`src/rtl/uart_tx_pkg.sv`:
```
// uart_tx_pkg: shared state encoding, line levels and bit-timing helper for the UART transmitter
package uart_tx_pkg;
  typedef enum logic [2:0] {
    IDLE = 3'b000,
    STRT = 3'b001,
    DATA = 3'b011,
    PAR  = 3'b010,
    STP  = 3'b110
  } state_t;
  localparam logic START_BIT = 1'b0;
  localparam logic STOP_BIT = 1'b1;
  // a prescale of 0 behaves as 1, so the terminal count saturates at 0
  function automatic logic [5:0] bit_term(input logic [5:0] ps);
    return ps == 6'd0 ? 6'd0 : ps - 6'd1;
  endfunction
endpackage

```
`src/rtl/uart_tx_fsm_if.sv`:
```
// uart_tx_fsm_if: parallel request side and serial line of the UART transmitter
interface uart_tx_fsm_if #(parameter int DATA_WIDTH = 8);
  logic [DATA_WIDTH-1:0] P_DATA;
  logic DATA_VALID;
  logic PAR_EN;
  logic PAR_TYP;
  logic [5:0] prescale;
  logic TX_OUT;
  logic BUSY;
  modport master(output P_DATA, DATA_VALID, PAR_EN, PAR_TYP, prescale, input TX_OUT, BUSY);
  modport slave(input P_DATA, DATA_VALID, PAR_EN, PAR_TYP, prescale, output TX_OUT, BUSY);
endinterface

```
`src/rtl/uart_tx_bit_timer.sv`:
```
// uart_tx_bit_timer: counts CLK cycles within one serial bit and pulses bit_done on the last one
module uart_tx_bit_timer
  import uart_tx_pkg::*;
(
  input  logic       CLK,
  input  logic       RST,
  input  logic       clear,
  input  logic       enable,
  input  logic [5:0] prescale,
  output logic       bit_done
);
  logic [5:0] edge_cnt;
  assign bit_done = enable && edge_cnt == bit_term(prescale);
  always_ff @(posedge CLK or negedge RST)
    if (!RST) edge_cnt <= '0;
    else edge_cnt <= (clear || !enable || bit_done) ? 6'd0 : edge_cnt + 6'd1;
endmodule

```
`src/rtl/uart_tx_fsm.sv`:
```
// uart_tx_fsm: frames a parallel word as start, LSB-first data, optional parity and stop bits
module uart_tx_fsm
  import uart_tx_pkg::*;
#(
  parameter int DATA_WIDTH = 8
) (
  input logic CLK,
  input logic RST,
  uart_tx_fsm_if.slave bus
);
  localparam int BW = DATA_WIDTH > 1 ? $clog2(DATA_WIDTH) : 1;
  state_t state;
  logic [DATA_WIDTH-1:0] data_q;
  logic [BW-1:0] bit_cnt;
  logic [5:0] ps_q;
  logic par_en_q;
  logic par_q;
  logic bit_done;
  logic accept;
  // a request is taken when idle or exactly as the stop bit ends, giving gapless back-to-back frames
  assign accept = bus.DATA_VALID && (state == IDLE || (state == STP && bit_done));
  uart_tx_bit_timer timer (
    .CLK(CLK),
    .RST(RST),
    .clear(accept),
    .enable(state != IDLE),
    .prescale(ps_q),
    .bit_done(bit_done)
  );
  always_ff @(posedge CLK or negedge RST)
    if (!RST) begin
      state <= IDLE;
      bus.TX_OUT <= STOP_BIT;
      bus.BUSY <= 1'b0;
      data_q <= '0;
      bit_cnt <= '0;
      ps_q <= '0;
      par_en_q <= 1'b0;
      par_q <= 1'b0;
    end else if (accept) begin
      state <= STRT;
      bus.TX_OUT <= START_BIT;
      bus.BUSY <= 1'b1;
      data_q <= bus.P_DATA;
      bit_cnt <= '0;
      ps_q <= bus.prescale;
      par_en_q <= bus.PAR_EN;
      par_q <= ^bus.P_DATA ^ bus.PAR_TYP;
    end else case (state)
      STRT: if (bit_done) begin
        state <= DATA;
        bus.TX_OUT <= data_q[0];
        data_q <= data_q >> 1;
      end
      // data_q shifts right so the next bit to send is always at index 0
      DATA: if (bit_done) begin
        if (bit_cnt == BW'(DATA_WIDTH - 1)) begin
          state <= par_en_q ? PAR : STP;
          bus.TX_OUT <= par_en_q ? par_q : STOP_BIT;
          bit_cnt <= '0;
        end else begin
          bit_cnt <= bit_cnt + 1'b1;
          bus.TX_OUT <= data_q[0];
          data_q <= data_q >> 1;
        end
      end
      PAR: if (bit_done) begin
        state <= STP;
        bus.TX_OUT <= STOP_BIT;
      end
      STP: if (bit_done) begin
        state <= IDLE;
        bus.TX_OUT <= STOP_BIT;
        bus.BUSY <= 1'b0;
      end
      default: begin
        state <= IDLE;
        bus.TX_OUT <= STOP_BIT;
        bus.BUSY <= 1'b0;
      end
    endcase
endmodule

```
`src/flat_wrapper.sv`:
```
// flat-port wrapper written by rule: the top's interface ports become plain ports
module uart_tx_fsm_flat import uart_tx_pkg::*;
#(
  parameter int DATA_WIDTH = 8
)
  (CLK, RST, bus_P_DATA, bus_DATA_VALID, bus_PAR_EN, bus_PAR_TYP, bus_prescale, bus_TX_OUT, bus_BUSY);
  uart_tx_fsm_if #(.DATA_WIDTH(DATA_WIDTH)) bus_i ();
  input logic CLK;
  input logic RST;
  input wire logic [$bits(bus_i.P_DATA)-1:0] bus_P_DATA;
  input wire logic [$bits(bus_i.DATA_VALID)-1:0] bus_DATA_VALID;
  input wire logic [$bits(bus_i.PAR_EN)-1:0] bus_PAR_EN;
  input wire logic [$bits(bus_i.PAR_TYP)-1:0] bus_PAR_TYP;
  input wire logic [$bits(bus_i.prescale)-1:0] bus_prescale;
  output wire logic [$bits(bus_i.TX_OUT)-1:0] bus_TX_OUT;
  output wire logic [$bits(bus_i.BUSY)-1:0] bus_BUSY;
  assign bus_i.P_DATA = bus_P_DATA;
  assign bus_i.DATA_VALID = bus_DATA_VALID;
  assign bus_i.PAR_EN = bus_PAR_EN;
  assign bus_i.PAR_TYP = bus_PAR_TYP;
  assign bus_i.prescale = bus_prescale;
  assign bus_TX_OUT = bus_i.TX_OUT;
  assign bus_BUSY = bus_i.BUSY;
  uart_tx_fsm #(.DATA_WIDTH(DATA_WIDTH)) u_core (.CLK(CLK), .RST(RST), .bus(bus_i));
endmodule
```
`config.mk`:
```
export PLATFORM = ihp-sg13g2
export DESIGN_NAME = uart_tx_fsm_flat
export DESIGN_NICKNAME = d
export VERILOG_FILES = /design/src/rtl/uart_tx_pkg.sv /design/src/rtl/uart_tx_fsm_if.sv /design/src/rtl/uart_tx_bit_timer.sv /design/src/rtl/uart_tx_fsm.sv /design/src/flat_wrapper.sv
export SDC_FILE = /design/constraint.sdc
export NUM_CORES = 1
export LEC_CHECK = 0
export BUFFER_PORTS_ARGS = -buffer_cell sg13g2_buf_2
export CAP_MARGIN = 20
export CORE_MARGIN = 25
export CORE_UTILIZATION = 40
export DETAILED_ROUTE_END_ITERATION = 6
export HOLD_SLACK_MARGIN = 0.03
export PLACE_DENSITY = 0.7
export SYNTH_ARGS = -nofsm -noshare
export SYNTH_HDL_FRONTEND = slang
export SYNTH_SLANG_ARGS = --single-unit
export TNS_END_PERCENT = 30
```
`constraint.sdc`:
```
create_clock -name CLK -period 2.2 [get_ports CLK]
set_clock_uncertainty 0.05 [all_clocks]
set_input_delay 0.11 -clock CLK [delete_from_list [all_inputs] [get_ports CLK]]
set_output_delay 0.11 -clock CLK [all_outputs]
set_load 0.01 [all_outputs]
```
==> results.py, run 1 <==
metrics = {
    "outcome": {
        "status": "finished clean",
    },
    "floorplan": {
        "initial_core_util": 0.414,
        "core_um2": 7680,
        "die_area_um2": 19400,
        "fp-row-count": 23,
        "die_w_um": 139,
        "ios": 21,
        "nWellTaps": 0,
        "die_h_um": 139,
    },
    "detailed_routing": {
        "wirelength_metal2_mm": 2.81,
        "antenna_left": 0,
        "route.metal4.wl_um": 57,
        "vias_per_cell": 5.94,
        "drc": 0,
        "dr_wl_metal3_mm": 2.34,
        "dr.pass1.iters": 4,
        "vias": 1330,
        "drt_first_iter_violations": 62,
        "finalWirelength_mm": 5.23,
        "wl_per_cell_um": 23.3,
    },
    "synthesis": {
        "synth-seq-cells": 30,
        "syn_nets": 195,
        "synth_cells": 176,
        "syn_area_um2": 3180,
        "synth_cell_types": 29,
        "yosys_warnings": 1,
        "syn_avg_cell_area_um2": 18.1,
        "yosysSeqAreaShare": 0.463,
    },
    "global_route": {
        "antenna_found_initial": 0,
        "grt_pass1_wl_mm": 8.40,
        "grt_pass1_vias": 1403,
        "globalRouteTotalUtil": 0.0399,
        "grt_max_degree": 9,
        "grt.overflow.total": 0,
    },
    "layout": {
        "nets": 243,
        "register_area_um2": 1470,
        "num_antenna_cells": 0,
        "final_layout_size_suffix_gt1_frac": 0.183,
        "fin_area_um2": 3680,
        "final_common_cell": "dfrbpq_1",
        "area_growth_pct": 15.7,
        "multi_input_area_um2": 1560,
        "layout.filler_cells": 439,
        "layout_common_cells": "dfrbpq_1 (30), mux2_1 (22), buf_2 (20), o21ai_1 (16), buf_1 (13)",
    },
    "clock_network": {
        "ctsLongestPathBuffers": 2,
        "clkLatencyLatePin_ns": 0.23,
        "cts_tree": "built",
        "numCtsBuffers": 9,
        "clkTransAtPathRegs_ns": 0.04,
        "cts_max_level": 3,
        "clock_sinks": 30,
        "root_buffer": "buf_4",
    },
    "sta": {
        "min_period_ns": 1.85,
        "tightest_slew_ns": 0.271,
        "setup_viol": 0,
        "fin_setup_tns_ns": 0,
        "slew_headroom": 0.892,
        "max_clock_freq_mhz": 540,
        "drv_fanout": 0,
        "slew_viol_final": 0,
        "grt_setup_unrepaired": "false",
        "fin_hold_ws_ns": 0.0402,
        "fin_crit_sh": 0.842,
        "hold_viol": 0,
    },
    "setup_path": {
        "endpoint_kind": "flop",
        "worstPathRequired_ns": 2.26,
        "path_class": "flop to flop",
        "cp.arrival_ns": 1.91,
        "reg2reg_setup_slack_ns": 0.35,
        "critPathMaxFanout": 7,
        "crit_path_start_kind": "flop",
    },
    "placed_design": {
        "place.gp.congestion": 0.490,
        "hpwl_mm": 3.90,
        "io_buffers": 20,
        "placed_area_um2": 3350,
    },
    "min_path": {
        "hp-class": "input port to flop",
    },
    "power_and_ir_drop": {
        "p_leak_uw": 0.273,
        "vdd_drop_max_v": 0.00181,
        "powerDensity_nw_per_um2": 498,
    },
    "run": {
        "drv_cap": 0,
    },
}
-- kinds of logic after synthesis --
| group | Yosys count | share of synthesized area |
|---|---|---|
| multiplexers | 25 | 0.144 |
| XOR/XNOR | 17 | 0.0777 |
| AO/OA/AOI/OAI | 29 | 0.0874 |
| AND/OR/NAND/NOR | 59 | 0.182 |
| flip-flops | 30 | 0.463 |
| buffers and inverters | 16 | 0.0463 |
-- path summary, 6_finish.rpt --
| kind | cells past startpoint | end | start |
|---|---|---|---|
| max | 8 | u_core.ps_q[2] | u_core.ps_q[1] |
| min | 2 | u_core.data_q[5] | bus_P_DATA[5] |
| max reg2reg | 8 | u_core.ps_q[2] | u_core.ps_q[1] |
| min reg2reg | 1 | u_core.par_en_q | u_core.par_en_q |
| max in group asynchronous | 4 | u_core.ps_q[5] | RST |
| min in group asynchronous | 2 | u_core.state[2] | RST |
-- metrics by stage --
step                 util  total power [uW]  cells  setup WS (ns)
detailed placement  0.437              1550    202          0.383
CTS                 0.477              1840    223          0.369
finish              0.479              1830    224          0.349
global route        0.479              1940    224          0.194
global placement    0.437              1540    202          0.441
floorplan               -              1440    176          0.442
-- metal layers --
| layer | up-vias | part of all wire | track usage |
|---|---|---|---|
| Metal1 | 735 | - | - |
| Metal2 | 574 | 0.54 | 0.0991 |
| Metal3 | 19 | 0.45 | 0.0644 |
| Metal4 | 2 | 0.011 | 0 |
| Metal5 | - | 0.0040 | 0 |
-- sequential cells by signal, indices dropped and copies added, names as in the netlist --
| signal | flops |
|---|---|
| u_core.bit_cnt | 3 |
| u_core.ps_q | 6 |
| u_core.state | 3 |
| u_core.bus.BUSY | 1 |
| u_core.par_en_q | 1 |
| u_core.par_q | 1 |
| u_core.bus.TX_OUT | 1 |
| u_core.timer.edge_cnt | 6 |
| u_core.data_q | 8 |
-- power breakdown --
group	switching (uW)	internal [uW]	total [uW]
combinational	194	260	454
sequential	101	997	1100
clock	127	152	279
total	422	1410	1830
-- critical path, stage by stage, from the launching register on --
cell	delay [ns]
dfrbpq_1	0.22
nor4_2	0.28
a21oi_1	0.13
nand3b_1	0.13
nor4_2	0.26
nand2_2	0.10
o21ai_1	0.14
buf_1	0.22
mux2_1	0.21
-- layout make-up --
| class | count | area share |
|---|---|---|
| Timing Repair Buffer | 44 | 0.124 |
| Clock buffer | 9 | 0.0355 |
| Clock inverter | 2 | 0.00296 |
| Sequential cell | 30 | 0.400 |
| Multi-Input combinational cell | 130 | 0.424 |
| Inverter | 9 | 0.0133 |
-- synth_stat cells --
library cell   n  area share
nand2b_1       5       0.014
a21oi_1        9       0.026
and2_1         6       0.017
a22oi_1        1      0.0034
a21o_1         2      0.0080
mux2_2         3       0.019
a221oi_1       1      0.0046
xnor2_1       11       0.050
mux2_1        22        0.13
o21ai_1       16       0.046
nor4_2         2       0.014
nor2b_1        5       0.014
nor3_1         3      0.0086
inv_1          9       0.015
nand2_2        1      0.0034
nor2_1        10       0.023
or2_2          2      0.0069
nand3b_1       1      0.0040
or3_2          4       0.018
nand4_1        6       0.021
buf_1          3      0.0069
xor2_1         6       0.027
nand3_1        5       0.014
dfrbpq_1      30        0.46
buf_8          2       0.015
buf_4          2      0.0091
or2_1          1      0.0029
nor4_1         2      0.0069
nand2_1        6       0.014
-- repair_timing --
item	CTS	global route
setup buffers	0	0
hold buffers	10	1
resized for setup	0	0
hold endpoints to repair	11	1
(Power assumes the default switching activity.)
==> inputs of run 2 (changes only) <==
clock period = 1.85 ns   (was 2.2 ns; I/O delays follow)
==> run 2 against run 1 <==
Net effect:
- maximum frequency is 5.3% higher
- global-route usage hardly changed
- first-iteration DRC count is 24% lower
- register-to-register slack worse by 0.26 ns
- critical path type unchanged
- power is 20% higher
- core utilization is 1.5 points higher
==> results.py, run 2 (same netlist as run 1, synthesis figures left out) <==
metrics = {
    "global_route": {
        "globalRouteTotalUtil": 0.0397,
        "grt_pass1_vias": 1422,
        "antenna_found_initial": 0,
        "grt_max_degree": 9,
        "grt.overflow.total": 0,
        "grt_pass1_wl_mm": 8.54,
    },
    "floorplan": {
        "core_um2": 7680,
        "initial_core_util": 0.414,
        "fp-row-count": 23,
        "ios": 21,
        "die_w_um": 139,
        "nWellTaps": 0,
        "die_h_um": 139,
        "die_area_um2": 19400,
    },
    "setup_path": {
        "crit_path_start_kind": "flop",
        "path_cells": "nor4_2 -> buf_2 -> mux2_2 -> xnor2_1 -> and2_1 -> nand2_2 -> o21ai_1 -> buf_1 -> mux2_1",
        "path_class": "flop to flop",
        "worstPathRequired_ns": 1.90,
        "cp.arrival_ns": 1.81,
        "critPathMaxFanout": 7,
        "worst_path_largest_cell_delay_ns": 0.23,
        "endpoint_kind": "flop",
        "slowest_stage": "nor4_2",
    },
    "layout": {
        "num_antenna_cells": 0,
        "final_common_cell": "dfrbpq_1",
        "reg.largest.list": "u_core.data_q x8, u_core.ps_q x6, u_core.timer.edge_cnt x6",
        "layout_common_cells": "dfrbpq_1 (30), buf_2 (23), mux2_1 (22), o21ai_1 (16), dlygate4sd3_1 (16)",
        "regMostFlops": "u_core.data_q",
        "largest_reg_flops": 8,
        "final_layout_size_suffix_gt1_frac": 0.194,
        "area_growth_pct": 19.4,
        "nets": 251,
    },
    "power_and_ir_drop": {
        "powerDensity_nw_per_um2": 577,
        "p_leak_uw": 0.267,
        "vdd_drop_max_v": 0.00717,
    },
    "placed_design": {
        "place.gp.congestion": 0.488,
        "place_ws_ns": 0.0920,
        "io_buffers": 20,
        "hpwl_mm": 3.97,
    },
    "sta": {
        "hold_viol": 0,
        "slew_viol_final": 0,
        "tightest_slew_ns": 0.269,
        "fin_crit_sh": 0.951,
        "drv_fanout": 0,
        "max_clock_freq_mhz": 569,
        "min_period_ns": 1.76,
        "fin_setup_tns_ns": 0,
        "setup_viol": 0,
        "setup_slack_ns": 0.0912,
        "slew_headroom": 0.893,
    },
    "detailed_routing": {
        "antenna_left": 0,
        "drc": 0,
        "finalWirelength_mm": 5.21,
        "vias": 1320,
        "wl_per_cell_um": 22.4,
        "dr.pass1.iters": 4,
        "vias_per_cell": 5.69,
        "drt_first_iter_violations": 47,
    },
    "clock_network": {
        "cts_tree": "built",
        "clkTransAtPathRegs_ns": 0.04,
        "numCtsBuffers": 9,
        "root_buffer": "buf_4",
        "cts_max_level": 3,
        "clkLatencyLatePin_ns": 0.22,
        "clock_sinks": 30,
        "ctsLongestPathBuffers": 2,
    },
    "run": {
        "drv_cap": 0,
    },
    "min_path": {
        "hp-class": "input port to flop",
    },
    "outcome": {
        "status": "finished clean",
    },
}
## run 2: cell count changes in the layout (fill, tap and decap cells not counted)
cell / previous run / this run
buf_1: 13 / 12
buf_4: 9 / 10
dlygate4sd3_1: 11 / 16
buf_2: 20 / 23
## run 2: path summary, 6_finish.rpt
check	from	endpoint	slack, ns	depth (start not counted)
hold / removal	bus_P_DATA[7]	u_core.data_q[7]	0.11	4
min in group asynchronous	RST	u_core.state[1]	0.37	2
setup / recovery	u_core.ps_q[0]	u_core.ps_q[2]	0.09	9
hold reg to reg	u_core.par_en_q	u_core.par_en_q	0.29	1
max in group asynchronous	RST	u_core.ps_q[3]	0.87	4
setup reg to reg	u_core.ps_q[0]	u_core.ps_q[2]	0.09	9
## run 2: layer usage
metal   wire length (um)  GRT usage
Metal5                 0          0
Metal4                39          0
Metal3              2360     0.0651
Metal2              2810     0.0974
## run 2: where the power goes
group	total [uW]	switching, uW	internal [uW]
clock network	328	147	180
registers	1310	122	1190
logic	552	230	322
## run 2: through the flow
| stage | utilization | cells | instance area [um^2] | hold WS, ns | power (uW) |
|---|---|---|---|---|---|
| floorplan | - | 176 | 3180 | 0.140 | 1720 |
| global placement | 0.437 | 202 | 3360 | 0.232 | 1830 |
| detailed placement | 0.437 | 202 | 3360 | 0.234 | 1840 |
| CTS | 0.490 | 229 | 3760 | 0.0951 | 2200 |
| global route | 0.494 | 232 | 3790 | 0.0957 | 2320 |
| finish | 0.494 | 232 | 3790 | 0.106 | 2190 |
## run 2: final cells by class
| class | instances | area, um^2 |
|---|---|---|
| fillers | 444 | 3890 |
| multi-input cells | 130 | 1560 |
| flip-flops and latches | 30 | 1470 |
| repair buffers | 52 | 572 |
| clock buffers | 9 | 131 |
| inverters | 9 | 49.0 |
| clock inverters | 2 | 10.9 |
## run 2: critical path: cells and delay by family (launching register included)
| kind | cells | cell delay [ns] |
|---|---|---|
| AO/OA/AOI/OAI | 1 | 0.12 |
| XOR/XNOR | 1 | 0.07 |
| multiplexers | 2 | 0.38 |
| flip-flops | 1 | 0.22 |
| buffers and inverters | 2 | 0.35 |
| AND/OR/NAND/NOR | 3 | 0.46 |
## run 2: what timing repair did
action                                  CTS  global route
hold buffers                             16             0
endpoints found under the hold margin    17             0
resized for setup                         0             1
endpoints found under the setup margin    0            17
setup buffers                             0             3
==> inputs of run 3 (changes only) <==
RECOVER_POWER = 100   (was not set)
==> run 3 against run 2 <==
Net effect:
- critical path depth stayed put
- first-iteration DRC count stayed put
- critical endpoint unchanged
- core utilization is 0.071 points lower
- non-clock buffer count stayed put
==> results.py, run 3 (same netlist as run 1, synthesis figures left out) <==
metrics = {
    "detailed_routing": {
        "wl_per_cell_um": 22.4,
        "antenna_left": 0,
        "vias": 1320,
        "finalWirelength_mm": 5.21,
        "vias_per_cell": 5.69,
        "drc": 0,
        "drt_first_iter_violations": 47,
        "dr.pass1.iters": 4,
    },
    "clock_network": {
        "cts_max_level": 3,
        "root_buffer": "buf_4",
        "ctsLongestPathBuffers": 2,
        "clkTransAtPathRegs_ns": 0.04,
        "numCtsBuffers": 9,
        "cts_tree": "built",
        "clock_sinks": 30,
        "clkLatencyLatePin_ns": 0.22,
    },
    "setup_path": {
        "endpoint_kind": "flop",
        "crit_path_start_kind": "flop",
        "path_cells": "nor4_2 -> buf_2 -> mux2_2 -> xnor2_1 -> and2_1 -> nand2_2 -> o21ai_1 -> buf_1 -> mux2_1",
        "slowest_stage": "nor4_2",
        "path_class": "flop to flop",
        "critPathMaxFanout": 7,
        "cp.arrival_ns": 1.81,
        "worstPathRequired_ns": 1.90,
        "worst_path_largest_cell_delay_ns": 0.23,
    },
    "sta": {
        "max_clock_freq_mhz": 569,
        "drv_fanout": 0,
        "hold_viol": 0,
        "setup_viol": 0,
        "slew_headroom": 0.893,
        "min_period_ns": 1.76,
        "fin_setup_tns_ns": 0,
        "fin_crit_sh": 0.951,
        "slew_viol_final": 0,
        "tightest_slew_ns": 0.269,
    },
    "floorplan": {
        "fp-row-count": 23,
        "die_w_um": 139,
        "die_area_um2": 19400,
        "initial_core_util": 0.414,
        "ios": 21,
        "die_h_um": 139,
        "nWellTaps": 0,
        "core_um2": 7680,
    },
    "placed_design": {
        "hpwl_mm": 3.97,
        "io_buffers": 20,
        "place.gp.congestion": 0.488,
    },
    "global_route": {
        "grt_pass1_wl_mm": 8.54,
        "globalRouteTotalUtil": 0.0397,
        "grt.overflow.total": 0,
        "antenna_found_initial": 0,
        "grt_pass1_vias": 1422,
        "grt_max_degree": 9,
    },
    "layout": {
        "area_growth_pct": 19.2,
        "layout.filler_cells": 443,
        "reg.largest.list": "u_core.data_q x8, u_core.ps_q x6, u_core.timer.edge_cnt x6",
        "layout_common_cells": "dfrbpq_1 (30), mux2_1 (22), buf_2 (20), o21ai_1 (16), dlygate4sd3_1 (16)",
        "final_common_cell": "dfrbpq_1",
        "num_antenna_cells": 0,
        "regMostFlops": "u_core.data_q",
        "largest_reg_flops": 8,
        "nets": 251,
        "final_layout_size_suffix_gt1_frac": 0.181,
        "final_util": 0.493,
    },
    "power_and_ir_drop": {
        "p_leak_uw": 0.267,
        "vdd_drop_max_v": 0.00717,
        "powerDensity_nw_per_um2": 577,
    },
    "outcome": {
        "status": "finished clean",
    },
    "min_path": {
        "hp-class": "input port to flop",
    },
    "run": {
        "drv_cap": 0,
    },
}
==> run 3: changes by cell type in the layout (fill, tap and decap cells not counted) <==
| cell | change |
|---|---|
| buf_2 | -3 |
| buf_1 | +3 |
==> run 3: worst max-delay path: cells and delay by family (launching register included) <==
kind	cells	cell delay (ns)
DFF	1	0.22
xor gates and xnor gates	1	0.07
muxes	2	0.38
and+or+nand+nor	3	0.46
buffers and inverters	2	0.35
AOI/OAI and AO/OA	1	0.12
==> run 3: final timing paths <==
path	startpoint	endpoint	slack, ns	cells after the start
max in group asynchronous	RST	u_core.ps_q[3]	0.84	4
min in group asynchronous	RST	u_core.state[1]	0.40	2
max	u_core.ps_q[0]	u_core.ps_q[2]	0.09	9
max reg2reg	u_core.ps_q[0]	u_core.ps_q[2]	0.09	9
min reg2reg	u_core.par_en_q	u_core.par_en_q	0.29	1
min	bus_P_DATA[7]	u_core.data_q[7]	0.11	4
==> run 3: stage by stage <==
stage               cell area, um^2  setup WS, ns  power, uW  hold slack, ns  cells
floorplan                      3180        0.0921       1720           0.140    176
global placement               3360         0.142       1830           0.232    202
detailed placement             3360        0.0920       1840           0.234    202
CTS                            3760        0.0704       2200          0.0951    229
global route                   3790       -0.0208       2320          0.0957    232
finish                         3790        0.0912       2180           0.106    232
==> run 3: final cells by class <==
| type | instances | area [um^2] | share of cell area |
|---|---|---|---|
| clock buffers | 9 | 131 | 0.0345 |
| clock inverters | 2 | 10.9 | 0.00287 |
| inverters | 9 | 49.0 | 0.0129 |
| multi-input cells | 130 | 1560 | 0.412 |
| flip-flops and latches | 30 | 1470 | 0.388 |
| repair buffers | 52 | 566 | 0.149 |
==> run 3: report_power, final <==
part           switching, uW  internal [uW]  total [uW]
Clock                    147            180         327
Sequential               122           1190        1310
Combinational            230            318         549
Total                    499           1680        2180
==> run 3: timing repair <==
action | 4_1_cts | 5_1_grt
hold buffers | 16 | 0
resized for setup | 0 | 1
setup buffers | 0 | 3
setup endpoints to repair | 0 | 17
endpoints found under the hold margin | 17 | 0
==> run 3: routing by layer <==
layer   track usage  up-vias  wire, um
Metal3       0.0651       11      2360
Metal1            -      746         -
Metal5            0        -         0
Metal2       0.0974      563      2810
Metal4            0        0        39
